===== src/rtl/id_stage.sv =====
`default_nettype none
// ============================================================================
// Module   : id_stage
// Purpose  : Decode stage feeding the ALU; owns the 16x32 register file with
//            write-back bypass and a one-cycle load-use interlock after LDR.
// Revision : 1.0
// ============================================================================
module id_stage (
    input  logic        clk,
    input  logic        rst,
    input  logic        in_valid,
    output logic        in_ready,
    input  logic [31:0] instr,
    input  logic        wb_en,
    input  logic [3:0]  wb_addr,
    input  logic [31:0] wb_data,
    input  logic        flush,
    output logic        out_valid,
    input  logic        out_ready,
    output logic [31:0] In1,
    output logic [31:0] In2,
    output logic [3:0]  Opcode,
    output logic [3:0]  Cond,
    output logic        S,
    output logic [2:0]  SR_Cont,
    output logic [4:0]  SR_Bit,
    output logic [15:0] Immediate,
    output logic [3:0]  Rd,
    output logic        ill
);

    localparam logic [3:0] c_OP_MOVI = 4'b0110;
    localparam logic [3:0] c_OP_LDR  = 4'b1101;
    localparam logic [3:0] c_OP_STR  = 4'b1110;

    logic [31:0] r_regs [16];
    logic        r_ld_pend;
    logic [3:0]  r_ld_rd;

    logic        r_out_valid;
    logic [31:0] r_in1;
    logic [31:0] r_in2;
    logic [3:0]  r_opcode;
    logic [3:0]  r_cond;
    logic        r_s;
    logic [2:0]  r_sr_cont;
    logic [4:0]  r_sr_bit;
    logic [15:0] r_imm;
    logic [3:0]  r_rd;
    logic        r_ill;

    logic [3:0]  w_opcode;
    logic [3:0]  w_rn;
    logic [3:0]  w_rm;
    logic        w_ill;
    logic        w_stall;
    logic        w_accept;
    logic        w_handoff;
    logic [31:0] w_op_a;
    logic [31:0] w_op_b;
    logic        w_unused_bits;

    assign w_opcode      = instr[27:24];
    assign w_rn          = instr[15:12];
    assign w_rm          = instr[11:8];
    assign w_unused_bits = ^instr[2:0];

    always_comb begin
        w_ill = 1'b1;
        if (w_opcode[3] == 1'b0 || w_opcode == c_OP_LDR || w_opcode == c_OP_STR)
            w_ill = 1'b0;
    end

    // MOV imm carries no register sources, so it never waits on a load.
    assign w_stall   = r_ld_pend && (w_opcode != c_OP_MOVI) &&
                       ((w_rn == r_ld_rd) || (w_rm == r_ld_rd));
    assign in_ready  = !flush && !w_stall && (!r_out_valid || out_ready);
    assign w_accept  = in_valid && in_ready;
    assign w_handoff = r_out_valid && out_ready;

    assign w_op_a = (wb_en && wb_addr == w_rn) ? wb_data : r_regs[w_rn];
    assign w_op_b = (wb_en && wb_addr == w_rm) ? wb_data : r_regs[w_rm];

    always_ff @(posedge clk or posedge rst) begin
        if (rst) begin
            for (int i = 0; i < 16; i++)
                r_regs[i] <= 32'd0;
        end else if (wb_en) begin
            r_regs[wb_addr] <= wb_data;
        end
    end

    // The bubble lasts exactly one cycle, so the pending flag is rebuilt every edge.
    always_ff @(posedge clk or posedge rst) begin
        if (rst) begin
            r_ld_pend <= 1'b0;
            r_ld_rd   <= 4'd0;
        end else begin
            r_ld_pend <= !flush && w_handoff && (r_opcode == c_OP_LDR);
            if (!flush && w_handoff && r_opcode == c_OP_LDR)
                r_ld_rd <= r_rd;
        end
    end

    always_ff @(posedge clk or posedge rst) begin
        if (rst) begin
            r_out_valid <= 1'b0;
            r_in1       <= 32'd0;
            r_in2       <= 32'd0;
            r_opcode    <= 4'd0;
            r_cond      <= 4'd0;
            r_s         <= 1'b0;
            r_sr_cont   <= 3'd0;
            r_sr_bit    <= 5'd0;
            r_imm       <= 16'd0;
            r_rd        <= 4'd0;
            r_ill       <= 1'b0;
        end else if (flush) begin
            r_out_valid <= 1'b0;
        end else if (w_accept) begin
            r_out_valid <= 1'b1;
            r_in1       <= w_op_a;
            r_in2       <= w_op_b;
            r_opcode    <= w_opcode;
            r_cond      <= instr[31:28];
            r_s         <= instr[23] && !w_ill;
            r_sr_cont   <= instr[22:20];
            r_sr_bit    <= instr[7:3];
            r_imm       <= (w_opcode == c_OP_MOVI) ? instr[15:0] : 16'd0;
            r_rd        <= instr[19:16];
            r_ill       <= w_ill;
        end else if (out_ready) begin
            r_out_valid <= 1'b0;
        end
    end

    assign out_valid = r_out_valid;
    assign In1       = r_in1;
    assign In2       = r_in2;
    assign Opcode    = r_opcode;
    assign Cond      = r_cond;
    assign S         = r_s;
    assign SR_Cont   = r_sr_cont;
    assign SR_Bit    = r_sr_bit;
    assign Immediate = r_imm;
    assign Rd        = r_rd;
    assign ill       = r_ill;

endmodule
`default_nettype wire

===== config.mk =====
export PLATFORM = asap7
export DESIGN_NAME = id_stage
export DESIGN_NICKNAME = d
export VERILOG_FILES = /design/src/rtl/id_stage.sv
export SDC_FILE = /design/constraint.sdc
export NUM_CORES = 1
export LEC_CHECK = 0
export BUFFER_PORTS_ARGS = -buffer_cell BUFx4_ASAP7_75t_R
export CAP_MARGIN = 20
export CORE_ASPECT_RATIO = 1.75
export CORE_MARGIN = 1
export CORE_UTILIZATION = 60
export CORNER = WC
export CTS_CLUSTER_DIAMETER = 10
export DETAILED_ROUTE_END_ITERATION = 10
export GPL_TIMING_DRIVEN = 0
export PLACE_DENSITY = 0.8
export SYNTH_ARGS = -nofsm -noshare
export SYNTH_HDL_FRONTEND = slang
export SYNTH_SLANG_ARGS = --single-unit

===== constraint.sdc =====
# times in ps, capacitances in fF
create_clock -name clk -period 3750 [get_ports clk]
set_input_delay 562.5 -clock clk [delete_from_list [all_inputs] [get_ports clk]]
set_output_delay 562.5 -clock clk [all_outputs]
set_load 1 [all_outputs]

==> results.json, run 1 <==
{
  "place_hpwl_um": 14700,
  "synth_top_cell_by_area": "DFFASRHQNx1",
  "startpoint_type": "primary input",
  "synth.distinct_cells": 31,
  "min_to": "ill$_DFFE_PP0P_",
  "cp.arrival_ps": 984,
  "hold_path.class": "flip-flop to flip-flop",
  "cp-end-kind": "output port",
  "synth.top_cell.area_share": 0.435,
  "vias_per_cell": 8.94,
  "die_w_um": 24.7,
  "cap_violations": 0,
  "cts_tree": "built",
  "dpl_worst_slack_ps": 2208,
  "first_pass_iters": 6,
  "cts_resized": 0,
  "portBuffers": 173,
  "vias": 45400,
  "rr_worst_depth": 7,
  "core_um2": 892,
  "reg2reg_to": "In2[11]$_DFFE_PP0P_",
  "fin_nets": 4830,
  "cts_hold_buf": 0,
  "numCtsBuffers": 34,
  "area_growth_pct": 13.7,
  "clock_latency_ps": 145,
  "ys_warn_count": 1,
  "clock_path_buffers": 3,
  "min_period_over_period": 0.412,
  "fp-row-count": 146,
  "status": "complete, no violations",
  "relSlewSlack": 0.355,
  "cts.clk_slew.worst_paths_ps": 27,
  "ys_ff_latch": 620,
  "leakagePower_nw": 5670,
  "finalClockSkew_ps": 16.0,
  "syn-cell-area_um2": 540,
  "overflow": 0,
  "grt_usage": 0.215,
  "netlist_instances": 3909,
  "diodes": 0,
  "timing.rr.start": "r_ld_rd[1]$_DFFE_PP0P_",
  "initial_core_util": 0.605,
  "die_y_um": 41.7,
  "yosysSeqAreaShare": 0.435,
  "setup_viol": 0,
  "fin_util": 0.688,
  "vdd_drop_max_uv": 363,
  "min_from": "ill$_DFFE_PP0P_",
  "crit_type": "primary input to output port",
  "worst_pin_slew_ps": 206,
  "synth_area_per_cell_um2": 0.138,
  "worstSetupStartpoint": "instr[13]",
  "yosysMostFrequentCell": "NAND2x1",
  "power_w": 0.000496,
  "grt_max_degree": 41,
  "dr.first_iter.drc_count": 1656,
  "io_pins": 178,
  "whs_ps": 88.3,
  "rrSetupSlack_ps": 3209,
  "dieArea_mm2": 0.00103,
  "h-tree-depth": 2,
  "drive_gt1_frac": 0.413,
  "gp_congestion": 0.707,
  "wirelength_um": 19000,
  "period_needed_ps": 1546,
  "postRouteAntennaNets": 0,
  "cts-root-buf": "BUFx8",
  "clock-sinks": 620,
  "drc_errors": 0,
  "slew_viol_final": 0,
  "rsz0062_at_grt": "no",
  "critPathMaxFanout": 10,
  "grt_pass1_wl_um": 26000,
  "hold_viol": 0,
  "wl_per_cell_um": 3.75,
  "tns_ps": 0,
  "grt_pass1_vias": 38900,
  "synthArstFlopShare": 1.00,
  "setup_slack_ps": 2204,
  "ys.flop_type": "DFFASRHQNx1",
  "power_density_mw_per_mm2": 808,
  "hold_depth": 1,
  "required_ps": 3188,
  "synthTopCellsByArea": "DFFASRHQNx1, NAND2x1, OA211x2",
  "cts_setup_buffers": 0,
  "fmax_mhz": 647,
  "synth_common_cells": "NAND2x1, DFFASRHQNx1, OA211x2"
}
==> registers in the layout, indices dropped and copies added, names as in the netlist <==
signal	flops
r_regs	512
Opcode	4
S	1
Rd	4
r_ld_pend	1
SR_Bit	5
In1	32
In2	32
out_valid	1
ill	1
SR_Cont	3
r_ld_rd	4
Cond	4
Immediate	16
==> worst max path at each step <==
stage          slack [ps]                 endpoint
2_1_floorplan         135      Cond[0]$_DFFE_PP0P_
3_3_place_gp         -807  r_regs[406]$_DFFE_PP0P_
5_1_grt              2194                 in_ready
3_5_place_dp         2208                 in_ready
4_1_cts              2206                 in_ready
6_report             2204                 in_ready
==> stage by stage <==
stage,std cells,area [um2]
2_1_floorplan,4528,567
3_3_place_gp,4993,593
3_5_place_dp,5012,599
4_1_cts,5074,614
5_1_grt,5074,614
6_report,5074,614
==> critical path, stage by stage <==
cell     delay (ps)
BUFx4            44
XNOR2x2          63
OR4x1            57
AO211x2          67
BUFx3            56
BUFx3            46
AND2x2           37
BUFx4            39
==> report_power, final <==
group | leakage, nW | internal (W) | switching (W)
registers | 1660 | 0.000184 | 0.0000282
clock network | 310 | 0.0000607 | 0.0000563
logic | 3690 | 0.0000887 | 0.0000729
total | 5670 | 0.000333 | 0.000157
==> cell usage in the layout, fill, tap and decap left out, drive strengths merged <==
master     count
AND2           5
AND3          19
AND4           2
AO21         166
AO211          1
AO22          65
AO221          1
AO222          1
AO32           1
AOI21          1
BUF          638
DFFASRHQN    620
INV          385
NAND2        979
NOR3           2
OA21         537
OA211        576
OA33         128
OR2            5
OR3            5
OR4            8
OR5            4
TIEHI        620
XNOR2          8
XOR2           5
==> cells by family after synthesis <==
kind of cell / share of synthesized area
simple gates: 0.168
flops: 0.435
other cells: 0.0000810
buf+inv: 0.0864
xor+xnor: 0.00394
compound gates: 0.306
==> metal layers <==
metal,GRT usage,vias up,wire length [um]
M1,-,14600,-
M2,0.383,24800,4360
M3,0.469,5017,9750
M4,0.0678,942,2920
M5,0.134,33,1960
M6,0,2,37
M7,0.00128,-,13
==> final cells by class <==
class                   instances  area [um2]
flip-flops and latches        620         235
tie cells                     620        27.1
fillers                      4909         278
plain buffers                 394        30.3
repair buffers                192        23.7
inverters                     375        16.4
clock buffers                  52        13.6
well taps                     292        8.51
multi-input cells            2519         258
clock inverters                10        1.06
Power figures use the tool's default switching activity.
==> run 2, diff against run 1 <==
--- a/config.mk
+++ b/config.mk
@@ -9,12 +9,12 @@
 export CAP_MARGIN = 20
 export CORE_ASPECT_RATIO = 1.75
 export CORE_MARGIN = 1
-export CORE_UTILIZATION = 60
+export CORE_UTILIZATION = 56
 export CORNER = WC
 export CTS_CLUSTER_DIAMETER = 10
 export DETAILED_ROUTE_END_ITERATION = 10
 export GPL_TIMING_DRIVEN = 0
-export PLACE_DENSITY = 0.8
+export PLACE_DENSITY = 0.78
 export SYNTH_ARGS = -nofsm -noshare
 export SYNTH_HDL_FRONTEND = slang
 export SYNTH_SLANG_ARGS = --single-unit
==> constraint.sdc (replaced) <==
# times in ps, capacitances in fF
create_clock -name clk -period 1250 [get_ports clk]
set_input_delay 187.5 -clock clk [delete_from_list [all_inputs] [get_ports clk]]
set_output_delay 187.5 -clock clk [all_outputs]
set_load 1 [all_outputs]
==> run 2 against run 1 <==
Non-clock buffer count is 12 lower. Wire length up 0.88%. Critical path depth fell by 1. Worst hold slack worse by 13 ps. Critical endpoint unchanged. Highest routed layer unchanged.
==> results.json, run 2 (synthesized netlist as in run 1, its figures left out) <==
{
  "die_w_um": 25.5,
  "routed-wl-m3_um": 9870,
  "critical-path-max-stage-delay_ps": 106,
  "m4_length_um": 2830,
  "pwr-share-clk": 0.228,
  "tns_ps": 0,
  "p_sw_w": 0.000467,
  "vdd_drop_max_uv": 1160,
  "min_period_over_period": 0.662,
  "clock_latency_ps": 142,
  "gp_congestion": 0.694,
  "place_hpwl_um": 14800,
  "m2_length_um": 4560,
  "grt_usage": 0.205,
  "crit_top_cell": "BUFx3",
  "cp.arrival_ps": 640,
  "required_ps": 1063,
  "final_common_cell": "NAND2x1",
  "finalInstanceArea_um2": 610,
  "hold_path.class": "primary input to asynchronous set/reset pin",
  "vias_per_cell": 8.97,
  "overflow": 0,
  "power.sequential.fraction": 0.438,
  "wirelength_um": 19200,
  "rr_worst_depth": 7,
  "numCtsBuffers": 34,
  "p_int_w": 0.000983,
  "period_needed_ps": 828,
  "crit_buf_inv": 3,
  "area_growth_pct": 13.0,
  "timing.rr.start": "r_ld_rd[1]$_DFFE_PP0P_",
  "p_sw_frac": 0.321,
  "leakagePower_nw": 5580,
  "relSlewSlack": 0.0847,
  "fillers": 5232,
  "io_pins": 178,
  "rrSetupSlack_ps": 681,
  "wl_per_cell_um": 3.79,
  "combPwrFrac": 0.334,
  "grt_pass1_wl_um": 26300,
  "fmax_mhz": 1210,
  "reg2reg_to": "In2[11]$_DFFE_PP0P_",
  "cp_slowest_cell": "DFFASRHQNx1",
  "slew_viol_final": 0,
  "rsz0062_at_grt": "no",
  "cp_cell_sequence": "XNOR2x2 > OR4x1 > AO211x2 > BUFx3 > BUFx3 > AND2x2 > BUFx4",
  "fin_nets": 4818,
  "cp-end-kind": "output port",
  "cts.clk_slew.worst_paths_ps": 24,
  "regMostFlops": "r_regs",
  "drc_errors": 0,
  "core_um2": 955,
  "h-tree-depth": 2,
  "crit_type": "flip-flop to output port",
  "place_area_um2": 596,
  "cts_tree": "built",
  "finalClockSkew_ps": 14.8,
  "drive_gt1_frac": 0.411,
  "first_pass_iters": 5,
  "cts-root-buf": "BUFx8",
  "vias": 45500,
  "power_density_mw_per_mm2": 2380,
  "critPathTopFamily": "buffers and inverters",
  "die_y_um": 43.1,
  "diodes": 0,
  "dieArea_mm2": 0.00110,
  "clock_path_buffers": 3,
  "startpoint_type": "flip-flop",
  "cts_setup_buffers": 0,
  "critPathMaxFanout": 10,
  "postRouteAntennaNets": 0,
  "cts_resized": 0,
  "hold_viol": 0,
  "grt_max_degree": 93,
  "worstSetupStartpoint": "r_ld_rd[1]$_DFFE_PP0P_",
  "largest_reg_flops": 512,
  "crit_cells": 7,
  "cts_hold_buf": 0,
  "fp-row-count": 151,
  "worst_pin_slew_ps": 293,
  "cap_violations": 0,
  "final_cell_mix": "NAND2x1, DFFASRHQNx1, TIEHIx1, OA211x2, OA21x2",
  "clock-sinks": 620,
  "cp-endpoint": "in_ready",
  "status": "complete, no violations",
  "initial_core_util": 0.565,
  "grt_pass1_vias": 38800,
  "power_w": 0.00146,
  "dr.first_iter.drc_count": 1475,
  "setup_viol": 0,
  "portBuffers": 173
}
## run 2: how the worst min path moves through the flow
stage	cells past startpoint	start	slack, ps	to
floorplan	1	ill$_DFFE_PP0P_	81	ill$_DFFE_PP0P_
global placement	1	ill$_DFFE_PP0P_	84	ill$_DFFE_PP0P_
detailed placement	1	ill$_DFFE_PP0P_	84	ill$_DFFE_PP0P_
CTS	2	rst	74	r_regs[99]$_DFFE_PP0P_
global route	2	rst	72	r_regs[66]$_DFFE_PP0P_
finish	2	rst	75	r_regs[66]$_DFFE_PP0P_
## run 2: per-layer routing
layer / global-route usage / share of wire / vias up
M1: - / - / 14600
M2: 0.377 / 0.24 / 24800
M3: 0.450 / 0.51 / 5133
M4: 0.0549 / 0.15 / 965
M5: 0.121 / 0.099 / 28
M6: 0 / 0.0011 / 2
M7: 0.000954 / 0.00052 / -
## run 2: final cells by class
| cell class | count | area [um2] | share of cell area |
|---|---|---|---|
| tie cells | 620 | 27.1 | 0.0444 |
| multi-input cells | 2519 | 258 | 0.423 |
| well taps | 302 | 8.81 | 0.0144 |
| repair buffers | 180 | 20.7 | 0.0340 |
| clock buffers | 48 | 12.5 | 0.0205 |
| inverters | 375 | 16.5 | 0.0271 |
| flip-flops and latches | 620 | 235 | 0.385 |
| clock inverters | 10 | 1.14 | 0.00186 |
| plain buffers | 394 | 30.3 | 0.0496 |
## run 2: power groups by stage
stage / registers (W) / clock network, W / logic, W
floorplan: 0.000640 / 0 / 0.000376
global placement: 0.000654 / 0 / 0.000467
detailed placement: 0.000644 / 0 / 0.000474
CTS: 0.000636 / 0.000328 / 0.000476
global route: 0.000642 / 0.000342 / 0.000499
finish: 0.000638 / 0.000332 / 0.000485
## run 2: metrics by stage
stage / utilization / hold slack, ps / worst slack [ps] / cells
floorplan: - / 80.9 / 60.9 / 4528
global placement: 0.621 / 84.5 / -392 / 5003
detailed placement: 0.624 / 84.2 / 441 / 5010
CTS: 0.639 / 73.8 / 423 / 5068
global route: 0.639 / 71.6 / 410 / 5068
finish: 0.639 / 74.9 / 422 / 5068
==> run 3, diff against run 2 <==
==> constraint.sdc (replaced) <==
# times in ps, capacitances in fF
create_clock -name clk -period 684 [get_ports clk]
set_input_delay 102.6 -clock clk [delete_from_list [all_inputs] [get_ports clk]]
set_output_delay 102.6 -clock clk [all_outputs]
set_load 1 [all_outputs]
==> run 3 against run 2 <==
Worst hold slack lost 70 ps. Largest power group unchanged. Critical path depth down 1. Largest cell class unchanged. Sequential share of layout area down 0.12 points. First-iteration DRC count rose by 18%. Final area rose by 0.31%. Flip-flop and latch count stayed put. Wire length grew 0.71%. Power increased by 84%. Utilization is 0.20 points higher. The run now ends with slew limit unresolved. Via count fell by 0.45%. Clock power increased by 89%. Non-clock buffer count grew 16.
==> results.json, run 3 (synthesized netlist as in run 1, its figures left out) <==
{
  "status": "finished with violations",
  "violations": "slew limit",
  "vias_per_cell": 8.90,
  "wirelength_um": 19300,
  "final_cell_mix": "NAND2x1, DFFASRHQNx1, TIEHIx1, OA211x2, OA21x2",
  "fin_util": 0.641,
  "min_period_over_period": 0.958,
  "vias": 45300,
  "grt_usage": 0.205,
  "clock-sinks": 620,
  "final_common_cell": "NAND2x1",
  "diodes": 0,
  "setup_slack_ps": 28.7,
  "slew_viol_final": 171,
  "cts.clk_slew.worst_paths_ps": 28,
  "rrSetupSlack_ps": 97,
  "cp_cell_sequence": "XNOR2x1 > OR4x1 > AO211x2 > BUFx3 > AND2x2 > BUFx4",
  "die_y_um": 43.1,
  "finalClockSkew_ps": 15.5,
  "hold_path.class": "primary input to flip-flop",
  "power.sequential.fraction": 0.434,
  "power_w": 0.00268,
  "dp_cells": 5008,
  "die_w_um": 25.5,
  "dr.first_iter.drc_count": 1737,
  "vdd_drop_max_uv": 2270,
  "numCtsBuffers": 34,
  "fp-row-count": 151,
  "clock_path_buffers": 3,
  "initial_core_util": 0.565,
  "m4_length_um": 2830,
  "dpl_worst_slack_ps": 46.3,
  "required_ps": 581,
  "gp_congestion": 0.700,
  "cp-end-kind": "output port",
  "cp_slowest_cell": "DFFASRHQNx1",
  "startpoint_type": "flip-flop",
  "io_pins": 178,
  "critPathMaxFanout": 19,
  "postRouteAntennaNets": 0,
  "hold_viol": 0,
  "crit_type": "flip-flop to output port",
  "clock_latency_ps": 143,
  "critPathTopFamily": "flip-flops",
  "setup_viol": 0,
  "grt_max_degree": 136,
  "worst_pin_slew_ps": 572,
  "leakagePower_nw": 5600,
  "critical-path-max-stage-delay_ps": 121,
  "grt_pass1_vias": 38600,
  "wl_per_cell_um": 3.80,
  "largest_reg_flops": 512,
  "p_sw_frac": 0.324,
  "area_growth_pct": 13.4,
  "fmax_mhz": 1530,
  "fin_nets": 4834,
  "place_hpwl_um": 14700,
  "core_um2": 955,
  "dieArea_mm2": 0.00110,
  "stdcell_count": 5088,
  "drc_errors": 0,
  "regMostFlops": "r_regs",
  "cap_violations": 0,
  "h-tree-depth": 2,
  "pwr-share-clk": 0.234,
  "grt_pass1_wl_um": 26200,
  "portBuffers": 173,
  "relSlewSlack": -0.787,
  "drive_gt1_frac": 0.413,
  "power_density_mw_per_mm2": 4380,
  "cp.arrival_ps": 553,
  "cts-root-buf": "BUFx8",
  "m2_length_um": 4530,
  "combPwrFrac": 0.331,
  "overflow": 0,
  "p_sw_w": 0.000870,
  "routed-wl-m3_um": 9960,
  "first_pass_iters": 7,
  "p_int_w": 0.00181,
  "rsz0062_at_grt": "no",
  "crit_buf_inv": 2,
  "period_needed_ps": 655,
  "cts_tree": "built"
}
-- run 3: changes by cell type in the layout (fill, tap and decap cells not counted), moves of 2 or more --
cell     delta
BUFx2      +18
INVx3       -3
INVx5       +3
INVx6       +3
BUFx16f     +2
BUFx8       -2
-- run 3: timing repair --
action,in CTS,in global routing
endpoints found under the hold margin,14,0
setup endpoints to repair,1,1
hold buffers,14,0
resized for setup,0,0
setup buffers,4,0
-- run 3: final timing paths --
kind	start	end	depth (start not counted)
hold / removal	instr[7]	SR_Bit[4]$_DFFE_PP0P_	2
setup / recovery	r_ld_rd[3]$_DFFE_PP0P_	in_ready	6
min in group asynchronous	rst	r_regs[406]$_DFFE_PP0P_	3
setup reg to reg	r_ld_rd[3]$_DFFE_PP0P_	In2[12]$_DFFE_PP0P_	8
max in group asynchronous	rst	r_regs[424]$_DFFE_PP0P_	5
hold reg to reg	ill$_DFFE_PP0P_	ill$_DFFE_PP0P_	1
-- run 3: per-layer routing --
layer  track usage  share of wire
M2           0.373           0.23
M3           0.451           0.52
M4          0.0563           0.15
M5           0.114          0.092
M6         0.00211         0.0029
M7          0.0139         0.0087
-- run 3: worst register-to-register path, stage delays in order (launching register included) --
cell         delay [ps]
DFFASRHQNx1         121
XNOR2x1              45
OR4x1                62
AO211x2              43
BUFx2                64
NAND2x2              41
BUFx4f               58
BUFx4f               63
AO22x2               52
-- run 3: cell type report --
cell class	instances	area [um2]
tap	302	8.81
clock buffer	47	12.6
multi-input combinational	2519	258
fill	5173	343
inverter	375	16.9
buffer	393	30.2
sequential	620	235
tie	620	27.1
clock inverter	15	1.81
timing repair buffer	197	21.6
-- run 3: power groups by stage --
stage | Combinational [W] | Sequential [W] | Clock, W
after floorplan | 0.000684 | 0.00116 | 0
after global placement | 0.000852 | 0.00119 | 0
after detailed placement | 0.000864 | 0.00118 | 0
after CTS | 0.000870 | 0.00116 | 0.000620
after global routing | 0.000912 | 0.00117 | 0.000644
final | 0.000888 | 0.00116 | 0.000628
-- run 3: per-stage QoR --
stage                     area, um2  setup TNS (ps)  hold slack, ps
after CTS                       612               0          0.0949
final                           612               0            5.06
after detailed placement        596               0            85.5
after floorplan                 567               0            80.9
after global routing            612               0           0.356
after global placement          594         -139763            84.6
